<file path="src/rtl/cpu_pkg.sv">
// Shared pipeline definitions: fetch FSM encoding, PC width and reset vector.
package cpu_pkg;

    localparam int PC_W = 32;
    localparam logic [PC_W-1:0] RESET_PC_DEFAULT = 32'h0000_0000;

    typedef enum logic [1:0] {
        ST_WARMUP = 2'd0,
        ST_RUN    = 2'd1,
        ST_HALT   = 2'd2
    } fetch_state_t;

    // Instruction addresses are word aligned; drop the byte offset of any target.
    function automatic logic [PC_W-1:0] align_pc(input logic [PC_W-1:0] addr);
        return {addr[PC_W-1:2], 2'b00};
    endfunction

endpackage

</file>
<file path="src/rtl/pc_redirect_buf.sv">
// Holds one redirect target that arrived while imem was not accepting fetches.
module pc_redirect_buf
    import cpu_pkg::*;
(
    input  logic            clk,
    input  logic            rst,
    input  logic            wr_en,
    input  logic [PC_W-1:0] wr_pc,
    input  logic            clr,
    output logic            pend_vld,
    output logic [PC_W-1:0] pend_pc
);

    logic            vld_reg;
    logic [PC_W-1:0] pc_reg;

    // A newer redirect simply overwrites the older one; clear wins over write.
    always_ff @(posedge clk) begin
        if (rst || clr) begin
            vld_reg <= 1'b0;
        end else if (wr_en) begin
            vld_reg <= 1'b1;
        end
        if (!rst && !clr && wr_en) begin
            pc_reg <= wr_pc;
        end
    end

    assign pend_vld = vld_reg;
    assign pend_pc  = pc_reg;

endmodule

</file>
<file path="src/rtl/pc_sequencer.sv">
// Fetch-stage PC owner: warm-up/run/halt FSM, next-PC selection and IF/ID, ID/EX flush/hold decode.
module pc_sequencer
    import cpu_pkg::*;
#(
    parameter logic [PC_W-1:0] RESET_PC      = RESET_PC_DEFAULT,
    parameter int              WARMUP_CYCLES = 1,
    parameter logic [PC_W-1:0] PC_STEP       = 32'd4
) (
    input  logic            clk,
    input  logic            rst,
    input  logic            stall_i,
    input  logic            br_taken_i,
    input  logic [PC_W-1:0] br_target_i,
    input  logic            jmp_i,
    input  logic [PC_W-1:0] jmp_target_i,
    input  logic            halt_i,
    input  logic            imem_ready_i,
    output logic [PC_W-1:0] pc_o,
    output logic            fetch_req_o,
    output logic            flush_ifid_o,
    output logic            flush_idex_o,
    output logic            hold_ifid_o,
    output logic [1:0]      state_o
);

    localparam fetch_state_t RESET_STATE = (WARMUP_CYCLES == 0) ? ST_RUN : ST_WARMUP;
    localparam logic [3:0]   WARMUP_INIT = 4'(WARMUP_CYCLES);

    fetch_state_t    state_reg;
    logic [3:0]      cnt_reg;
    logic [PC_W-1:0] pc_reg;
    logic            fetch_req_reg;

    logic            run;
    logic            accept;
    logic            jmp_eff;
    logic            redir_vld;
    logic [PC_W-1:0] redir_pc;
    logic            pend_vld;
    logic [PC_W-1:0] pend_pc;
    logic [PC_W-1:0] pc_next;

    assign run       = (state_reg == ST_RUN);
    assign accept    = run & fetch_req_reg & imem_ready_i;
    // A stalled or branch-squashed jump is dropped here; ID keeps presenting it.
    assign jmp_eff   = jmp_i & ~stall_i & ~br_taken_i;
    assign redir_vld = br_taken_i | jmp_eff;
    assign redir_pc  = br_taken_i ? align_pc(br_target_i) : align_pc(jmp_target_i);

    pc_redirect_buf u_redirect_buf (
        .clk      (clk),
        .rst      (rst),
        .wr_en    (run & ~halt_i & ~accept & redir_vld),
        .wr_pc    (redir_pc),
        .clr      (run & (halt_i | accept)),
        .pend_vld (pend_vld),
        .pend_pc  (pend_pc)
    );

    always_comb begin
        pc_next = pc_reg + PC_STEP;
        if (redir_vld) begin
            pc_next = redir_pc;
        end else if (pend_vld) begin
            pc_next = pend_pc;
        end else if (stall_i) begin
            pc_next = pc_reg;
        end
    end

    always_ff @(posedge clk) begin
        if (rst) begin
            state_reg     <= RESET_STATE;
            cnt_reg       <= WARMUP_INIT;
            pc_reg        <= RESET_PC;
            fetch_req_reg <= 1'b0;
        end else begin
            case (state_reg)
                ST_WARMUP: begin
                    if (cnt_reg <= 4'd1) begin
                        state_reg     <= ST_RUN;
                        fetch_req_reg <= 1'b1;
                    end else begin
                        cnt_reg <= cnt_reg - 4'd1;
                    end
                end
                ST_RUN: begin
                    if (halt_i) begin
                        state_reg     <= ST_HALT;
                        fetch_req_reg <= 1'b0;
                    end else begin
                        fetch_req_reg <= 1'b1;
                        if (accept) begin
                            pc_reg <= pc_next;
                        end
                    end
                end
                ST_HALT: begin
                    fetch_req_reg <= 1'b0;
                end
                default: begin
                    state_reg     <= ST_HALT;
                    fetch_req_reg <= 1'b0;
                end
            endcase
        end
    end

    assign pc_o         = pc_reg;
    assign fetch_req_o  = fetch_req_reg;
    assign state_o      = state_reg;
    assign flush_ifid_o = run & (redir_vld | (accept & pend_vld));
    assign flush_idex_o = run & br_taken_i;
    assign hold_ifid_o  = run & stall_i & ~br_taken_i;

endmodule

</file>
<file path="config.mk">
export PLATFORM = asap7
export DESIGN_NAME = pc_sequencer
export DESIGN_NICKNAME = d
export VERILOG_FILES = /design/src/rtl/cpu_pkg.sv /design/src/rtl/pc_redirect_buf.sv /design/src/rtl/pc_sequencer.sv
export SDC_FILE = /design/constraint.sdc
export NUM_CORES = 1
export LEC_CHECK = 0
export ABC_AREA = 0
export ABC_CLOCK_PERIOD_IN_PS = 470
export BUFFER_PORTS_ARGS = -buffer_cell BUFx2_ASAP7_75t_R
export CORE_MARGIN = 1
export CORE_UTILIZATION = 50
export CORNER = BC
export CTS_CLUSTER_DIAMETER = 8
export DETAILED_ROUTE_END_ITERATION = 6
export GPL_TIMING_DRIVEN = 0
export HOLD_SLACK_MARGIN = 10.0
export PLACE_DENSITY = 0.8
export SYNTH_ARGS = -nofsm -noshare
export SYNTH_HDL_FRONTEND = slang
export SYNTH_SLANG_ARGS = --single-unit
</file>
<file path="constraint.sdc">
# times in ps, capacitances in fF
create_clock -name clk -period 470 [get_ports clk]
set_clock_uncertainty 5 [all_clocks]
set_input_delay 23.5 -clock clk [delete_from_list [all_inputs] [get_ports clk]]
set_output_delay 23.5 -clock clk [all_outputs]
set_load 2 [all_outputs]
</file>
==> results of run 1 <==
[logic make-up (layout without fill, tap and decap cells)]
logic type | after synthesis | count (layout) | share of synthesized area, %
buf+inv | 91 | 244 | 8.61
other cells | 1 | 2 | 0.0657
flops | 68 | 68 | 29.8
compound gates | 178 | 178 | 30.4
simple gates | 206 | 206 | 29.0
xor+xnor | 9 | 9 | 2.17
[worst reg2reg max path, stage by stage, from the launching register on]
cell      delay, ps
DFFHQNx1         53
OR4x1            34
BUFx6f           18
OR4x1            37
BUFx6f           22
OR4x1            28
OA211x2          27
OA211x2          22
[power groups by stage]
| stage | registers [uW] | clock network [uW] | logic, uW |
|---|---|---|---|
| floorplan | 316 | 0 | 132 |
| global placement | 319 | 0 | 162 |
| detailed placement | 319 | 0 | 164 |
| CTS | 312 | 166 | 170 |
| global route | 314 | 172 | 179 |
| finish | 312 | 167 | 172 |
[layout make-up]
cell class / instances / area (um2) / share of cell area [%]
Buffer: 48 / 3.85 / 4.76
Clock buffer: 15 / 1.76 / 2.18
Inverter: 43 / 1.88 / 2.33
Multi-Input combinational cell: 393 / 41.0 / 50.6
Sequential cell: 68 / 19.8 / 24.5
Tap cell: 84 / 2.45 / 3.03
Tie cell: 2 / 0.0875 / 0.108
Timing Repair Buffer: 138 / 10.1 / 12.4
[repair_timing]
item | in CTS | in global routing
hold buffers | 32 | 4
gates resized for setup | 0 | 0
hold endpoints to repair | 33 | 4
endpoints found under the setup margin | 0 | 0
setup buffers | 0 | 0
[how the worst min path moves through the flow]
| stage | endpoint | slack, ps | depth (start not counted) |
|---|---|---|---|
| 3_3_place_gp | cnt_reg[3] | 30 | 1 |
| 3_5_place_dp | cnt_reg[3] | 31 | 1 |
| 4_1_cts | u_redirect_buf.pend_pc[2] | 10 | 4 |
| 2_1_floorplan | state_o[1] | 23 | 2 |
| 6_report | u_redirect_buf.pend_pc[2] | 11 | 4 |
| 5_1_grt | u_redirect_buf.pend_pc[5] | 10 | 4 |
[per-layer routing]
| layer | track usage, % | share of wire [%] | up-vias |
|---|---|---|---|
| M5 | 4.39 | 4.2 | 6 |
| M2 | 27.0 | 33 | 3160 |
| M4 | 4.13 | 15 | 106 |
| M7 | 0 | 0 | - |
| M3 | 25.7 | 48 | 577 |
| M6 | 0 | 0.053 | 0 |
| M1 | - | - | 2261 |
[per-stage QoR]
step / setup slack (ps) / util, % / hold slack, ps
after global routing: 197 / 62.0 / 10.1
after global placement: 223 / 58.7 / 30.2
final: 202 / 62.0 / 11.1
after floorplan: 236 / - / 23.4
after detailed placement: 221 / 58.7 / 31.0
after CTS: 204 / 61.8 / 10.4
[layout by cell type (no fill, tap or decap), types with 5 or more instances in the layout]
master and count:
OR2x2 16, AO221x1 5, OA31x2 5, OR5x1 6, AND2x2 41, OAI21x1 20, NOR3x1 6, AOI21x1 14
OR3x1 26, BUFx4 9, OR4x1 31, AND4x1 8, INVx1 43, AO32x1 5, OA211x2 32, XNOR2x2 7
NOR2x1 17, AND3x1 15, NAND2x1 38, BUFx2 180, OA21x2 42, DFFHQNx1 68, AO21x1 45
==> impl_metrics.toml, run 1 <==
[status]
status = "complete, no violations"

[synth]
yosysWarnings = 1
yosysSeqAreaShare_pct = 29.8
synth_top_area_share_pct = 29.8
netlist_area_um2 = 66.6
synth_area_leaders = "DFFHQNx1 30%, OA21x2 6.4%, AO21x1 5.9%"
avgSynthCellArea_um2 = 0.120
ys_types = 34
synth_flop_cell = "DFFHQNx1"
synth.most_common_cell = "DFFHQNx1"
synth_cells = 553
synth_commonest_cells = "68 x DFFHQNx1, 45 x AO21x1, 43 x INVx1, 42 x OA21x2, 41 x AND2x2"
synthArstFlopShare_pct = 0
synth.largest_area_cell = "DFFHQNx1"
synth-seq-cells = 68

[floorplanning]
die_y_um = 13.5
initial_utilization_pct = 51.0
die-area_um2 = 183
die_w_um = 13.5
ios = 109
coreArea_um2 = 130
core.rowCount = 42

[power_and_ir_drop]
p_seq_share_pct = 47.9
power_uw = 651
combPwrFrac_pct = 26.5
p_int_uw = 467
swShare_pct = 28.4
leakagePower_uw = 0.0519
p_switching_uw = 185
irDropWorstVdd_uv = 2460
p_clk_share_pct = 25.6
p_per_area_nw_per_um2 = 8050

[grt]
grt_overflow = 0
first_global_vias = 5712
grt_pass1_wl_mm = 2.83
grtUsageTotal_pct = 12.5
grt_max_degree = 11

[place]
placed_area_um2 = 76.5
dp_cells = 740
hpwl_mm = 1.38
gp_congestion = 0.594
io_buffers = 102

[drt]
wl_m4_um = 275
wl_m2_um = 621
routed_wl_mm = 1.89
drt_iter0_drc = 178
first_pass_iters = 6
wl_per_cell_um = 2.39
vias = 6110
postRouteAntennaNets = 0
drcViolationCount = 0
via_per_inst = 7.72
wl_m3_um = 914

[final_layout]
drive_gt1_share_pct = 49.4
final_cells = 791
fillCellCount = 672
design_area_um2 = 80.9
syn_to_final_growth_pct = 21.5
fin_nets = 774
diodes = 0

[worst_setup_path]
cp_num_buf_inv = 4
rrSetupSlack_ps = 221
critPathTopFamily = "buffers and inverters"
cp_cell_sequence = "INVx1, BUFx2, BUFx2, AND3x1, OA21x2, BUFx2"
worstPathRequired_ps = 442
reg2reg_to = "pc_o[20]"
max_stage_delay_ps = 51
reg2reg_from = "pc_o[7]"
start_kind = "flip-flop"
cp.arrival_ps = 240
endpoint = "flush_ifid_o"
reg2reg_depth = 7
crit_start = "u_redirect_buf.pend_vld"
cp_max_fo = 10
worst_path_most_repeated_cell = "BUFx2"
cp-end-kind = "output port"
cp.depth = 6
crit_slowest_cell = "DFFHQNx1"
crit_type = "flip-flop to output port"

[cts]
htree_levels = 3
clockBufferDepth = 2
clock_sinks = 68
root_buffer = "BUFx4"
cts_buffers = 9
clk_pin_slew_ps = 16
cts_tree = "done"
clock_latency_ps = 47

[sta]
hold_violations = 0
max_clock_freq_mhz = 3730
fin_crit_ps = 268
maxSlewHeadroom_pct = 84.1
tightest_slew_ps = 51.0
rsz0062_at_grt = "no"
finalSetupViolations = 0
maxSlewViolCount = 0
tns_ps = 0
finalCritPeriodShare_pct = 57.0

[run]
maxCapViolCount = 0

[worst_hold_path]
hold_path.class = "input port to flip-flop"
worstHoldStart = "br_target_i[2]"
Note: power is estimated with default switching activity, not from simulation.
==> run 2: changes to the inputs <==
ABC_AREA = 1   (was 0)
ABC_CLOCK_PERIOD_IN_PS = 230   (was 470)
PLACE_DENSITY = 0.82   (was 0.8)
clock period = 230 ps   (was 470 ps; I/O delays follow)
==> impl_metrics.toml, run 2 <==
[synth]
synth-seq-cells = 68
ys_types = 31
synth.largest_area_cell = "DFFHQNx1"
yosysSeqAreaShare_pct = 28.2
avgSynthCellArea_um2 = 0.118
synth_commonest_cells = "93 x AOI21x1, 71 x AND2x2, 68 x DFFHQNx1, 62 x AO21x1, 59 x NOR2x1"
synth_cells = 597
synth_area_leaders = "DFFHQNx1 28%, AOI21x1 15%, AND2x2 8.8%"
synth.most_common_cell = "AOI21x1"
synth_top_area_share_pct = 28.2
yosysWarnings = 1
synthArstFlopShare_pct = 0
netlist_area_um2 = 70.3
synth_flop_cell = "DFFHQNx1"

[floorplanning]
core.rowCount = 43
ios = 109
die_w_um = 13.9
die-area_um2 = 192
initial_utilization_pct = 51.2
coreArea_um2 = 137
die_y_um = 13.9

[sta]
finalCritPeriodShare_pct = 97.2
tightest_slew_ps = 72.5
finalSetupViolations = 0
maxSlewViolCount = 0
rsz0062_at_grt = "no"
tns_ps = 0
hold_violations = 0
max_clock_freq_mhz = 4480
maxSlewHeadroom_pct = 77.3
fin_crit_ps = 223

[power_and_ir_drop]
p_per_area_nw_per_um2 = 16200
irDropWorstVdd_uv = 6360
power_uw = 1500
leakagePower_uw = 0.0585

[drt]
first_pass_iters = 4
wl_per_cell_um = 1.88
routed_wl_mm = 1.78
postRouteAntennaNets = 0
drt_iter0_drc = 79
vias = 6268
via_per_inst = 6.63
drcViolationCount = 0

[cts]
clock_sinks = 68
htree_levels = 3
clockBufferDepth = 2
root_buffer = "BUFx4"
clk_pin_slew_ps = 17
postCtsResizedCells = 0
cts_tree = "done"
clock_latency_ps = 48
cts_buffers = 9

[worst_hold_path]
worstHoldStart = "br_target_i[12]"
hold_path.class = "input port to flip-flop"
whs_path_depth = 6
holdPathEnd = "pc_o[12]"

[place]
io_buffers = 101
hpwl_mm = 1.29
gp_congestion = 0.573

[final_layout]
layout_common_cells = "272 x BUFx2, 93 x AOI21x1, 71 x AND2x2"
diodes = 0
syn_to_final_growth_pct = 31.8
fin_nets = 927
drive_gt1_share_pct = 50.9
final_common_cell = "BUFx2"

[grt]
first_global_vias = 6237
grt_max_degree = 11
grtUsageTotal_pct = 11.5
grt_overflow = 0
grt_pass1_wl_mm = 2.86

[worst_setup_path]
worstPathRequired_ps = 214
worst_path_most_repeated_cell = "BUFx2"
cp_num_buf_inv = 3
cp_cell_sequence = "INVx1, BUFx2, AND3x1, OA21x2, BUFx2"
reg2reg_from = "state_o[1]"
rrSetupSlack_ps = 24
reg2reg_depth = 8
cp.arrival_ps = 207
start_kind = "flip-flop"
crit_slowest_cell = "DFFHQNx1"
cp-end-kind = "output port"
max_stage_delay_ps = 53
crit_type = "flip-flop to output port"
cp_max_fo = 10
reg2reg_to = "u_redirect_buf.pend_pc[27]"
critPathTopFamily = "buffers and inverters"

[status]
status = "complete, no violations"

[run]
maxCapViolCount = 0
-- run 2: per-stage QoR --
step	utilization [%]	hold slack, ps	worst slack [ps]	cells	instance area [um2]
3_3_place_gp	58.5	25.4	30.7	785	80.3
5_1_grt	67.5	10.0	1.75	945	92.7
4_1_cts	67.4	10.2	8.29	943	92.5
2_1_floorplan	-	11.8	44.8	598	70.4
3_5_place_dp	58.5	25.7	28.8	785	80.3
6_report	67.5	10.5	6.55	945	92.7
-- run 2: where the power goes --
part / internal (uW) / total [uW] / switching, uW / leakage [uW]
Sequential: 608 / 673 / 64.9 / 0.0106
Combinational: 269 / 482 / 213 / 0.0464
Clock: 188 / 349 / 161 / 0.00145
-- run 2: worst max-delay path by stage --
stage / from / to / slack (ps) / cells after the start
5_1_grt: u_redirect_buf.pend_vld / flush_ifid_o / 2 / 5
6_report: u_redirect_buf.pend_vld / flush_ifid_o / 7 / 5
3_3_place_gp: pc_o[2] / pc_o[25] / 31 / 7
4_1_cts: u_redirect_buf.pend_vld / flush_ifid_o / 8 / 5
2_1_floorplan: pc_o[7] / pc_o[25] / 45 / 7
3_5_place_dp: pc_o[2] / pc_o[25] / 29 / 7
-- run 2: worst register-to-register path, stage by stage, from the launching register on --
cell      delay, ps
DFFHQNx1         48
INVx3            10
NOR2x2           16
AND3x2           29
NAND3x2          19
BUFx4f           29
AND2x2           21
AOI21x1           9
BUFx2            14
-- run 2: final cells by class --
type,instances,area (um2)
multi-input combinational,439,45.1
fill,681,44.6
sequential,68,19.8
timing repair buffer,247,18.0
buffer,35,2.95
tap,86,2.51
inverter,54,2.48
clock buffer,14,1.78
tie,2,0.0875
-- run 2: repair_timing --
action / 4_1_cts / 5_1_grt
endpoints found under the setup margin: 0 / 0
setup buffers: 0 / 0
hold buffers: 144 / 2
endpoints found under the hold margin: 67 / 2
-- run 2: cell families (layout without fill, tap and decap cells) --
logic type | count (synthesis) | after routing | synth area share, %
other | 1 | 2 | 0.0622
flip-flops | 68 | 68 | 28.2
buffers and inverters | 89 | 350 | 7.71
XOR/XNOR | 12 | 12 | 2.74
AO/OA/AOI/OAI | 233 | 233 | 35.5
AND/OR/NAND/NOR | 194 | 194 | 25.8
-- run 2: per-layer routing --
| metal | global-route usage (%) | part of all wire (%) | up-vias | wire (um) |
|---|---|---|---|---|
| M5 | 3.64 | 4.2 | 0 | 75 |
| M4 | 3.08 | 9.6 | 74 | 171 |
| M3 | 24.5 | 51 | 380 | 902 |
| M7 | 0 | 0 | - | 0 |
| M2 | 24.5 | 35 | 3341 | 628 |
| M1 | - | - | 2473 | - |
| M6 | 0 | 0 | 0 | 0 |
==> run 3: changes to the inputs <==
ABC_AREA = default   (was 1)
CELL_PAD_IN_SITES_DETAIL_PLACEMENT = 0   (was default)
CELL_PAD_IN_SITES_GLOBAL_PLACEMENT = 1   (was default)
CORE_UTILIZATION = 39   (was 50)
PLACE_DENSITY = 0.84   (was 0.82)
==> impl_metrics.toml, run 3 (synthesis gave the netlist of run 1 again) <==
[status]
status = "complete, but fails checks"
violations = "setup timing"

[worst_setup_path]
cp.arrival_ps = 265
cp-end-kind = "flip-flop"
reg2reg_depth = 7
worstPathRequired_ps = 264
crit_type = "flip-flop to flip-flop"
endpoint = "pc_o[30]"
cp_max_fo = 7
start_kind = "flip-flop"
reg2reg_from = "pc_o[2]"
reg2reg_to = "pc_o[30]"
rrSetupSlack_ps = -0.3
crit_start = "pc_o[2]"

[floorplanning]
initial_utilization_pct = 39.5
die_w_um = 15.1
ios = 109
core.rowCount = 48
die-area_um2 = 227
die_y_um = 15.1
coreArea_um2 = 169

[power_and_ir_drop]
p_int_uw = 1030
p_per_area_nw_per_um2 = 15900
leakagePower_uw = 0.0611
p_clk_share_pct = 28.1
combPwrFrac_pct = 27.3
swShare_pct = 27.9
irDropWorstVdd_uv = 4590
p_switching_uw = 398
p_seq_share_pct = 44.6

[worst_hold_path]
whs_path_depth = 5
hold_path.class = "input port to flip-flop"

[grt]
grt_pass1_wl_mm = 3.07
grt_max_degree = 20
grtUsageTotal_pct = 10.8
first_global_vias = 5972
grt_overflow = 0

[place]
dp_slack_ps = -15.0
hpwl_mm = 1.43
placed_area_um2 = 76.9
io_buffers = 102
gp_congestion = 0.587

[drt]
wl_per_cell_um = 2.29
wl_m4_um = 267
first_pass_iters = 4
postRouteAntennaNets = 0
wl_m2_um = 761
wl_m3_um = 988
drt_iter0_drc = 126
routed_wl_mm = 2.07
vias = 6515
via_per_inst = 7.22
drcViolationCount = 0

[cts]
htree_levels = 3
cts_tree = "done"
clk_pin_slew_ps = 18
root_buffer = "BUFx4"
clock_sinks = 68
clock_latency_ps = 48
clockBufferDepth = 2
cts_buffers = 9

[final_layout]
multi_input_area_um2 = 41.0
fillCellCount = 860
drive_gt1_share_pct = 56.5
final_common_cell = "BUFx2"
design_area_um2 = 89.6
fin_nets = 872
diodes = 0
syn_to_final_growth_pct = 34.6
seqCellArea_um2 = 19.9
final_util_pct = 53.1
layout_common_cells = "240 x BUFx2, 63 x DFFHQNx1, 45 x AO21x1"

[run]
maxCapViolCount = 0

[sta]
hold_violations = 0
rsz0062_at_grt = "yes"
maxSlewHeadroom_pct = 82.6
maxSlewViolCount = 0
max_clock_freq_mhz = 4340
fin_crit_ps = 230
setup_ws_ps = -0.281
finalCritPeriodShare_pct = 100
finalSetupViolations = 2
timing.hold.ws_ps = 10.9
tightest_slew_ps = 55.8
## run 3: worst min-delay path by stage
stage	slack, ps	end	startpoint
after global routing	10	u_redirect_buf.pend_pc[23]	br_target_i[23]
after floorplan	11	state_o[1]	halt_i
after detailed placement	30	state_o[1]	halt_i
after CTS	10	u_redirect_buf.pend_pc[12]	br_target_i[12]
after global placement	29	state_o[1]	halt_i
final	11	u_redirect_buf.pend_pc[3]	br_target_i[3]
## run 3: critical path, stage by stage (launching register included)
cell and delay (ps):
DFFHQNx1 39, BUFx6f 17, OR4x2 37, OR4x1 35
BUFx3 18, OR4x1 28, XNOR2x2 22, OA211x2 18
## run 3: repair_timing
action                     CTS  global route
resized for setup            6             6
setup endpoints to repair   12            15
cloned                       0             1
hold buffers               101             1
setup buffers                8            24
hold endpoints to repair    51             1
pin swaps                    3             7
## run 3: layout make-up
type | count | area share (%)
buffer | 47 | 4.38
clock buffer | 15 | 2.33
clock inverter | 1 | 0.0814
inverter | 43 | 2.10
multi-input combinational | 393 | 45.8
sequential | 68 | 22.2
tap | 96 | 3.12
tie | 2 | 0.0976
timing repair buffer | 237 | 19.9
## run 3: power by group through the flow
| stage | Clock [uW] | Combinational [uW] | Sequential (uW) |
|---|---|---|---|
| finish | 402 | 390 | 637 |
| global route | 416 | 406 | 640 |
| CTS | 402 | 384 | 636 |
| detailed placement | 0 | 335 | 652 |
| global placement | 0 | 332 | 651 |
| floorplan | 0 | 271 | 646 |
## run 3: stage by stage
stage | setup TNS [ps] | cells | total power [uW]
floorplan | 0 | 554 | 917
global placement | -64.7 | 752 | 984
detailed placement | -84.0 | 752 | 987
CTS | 0 | 876 | 1420
global route | -13.3 | 902 | 1460
finish | -0.539 | 902 | 1430
## run 3: routing by layer
layer	share of wire (%)	vias to the layer above	global-route usage (%)
M7	0	-	0
M6	0	0	0
M5	2.4	0	2.52
M4	13	74	3.41
M3	48	528	21.9
M2	37	3455	24.6
M1	-	2458	-
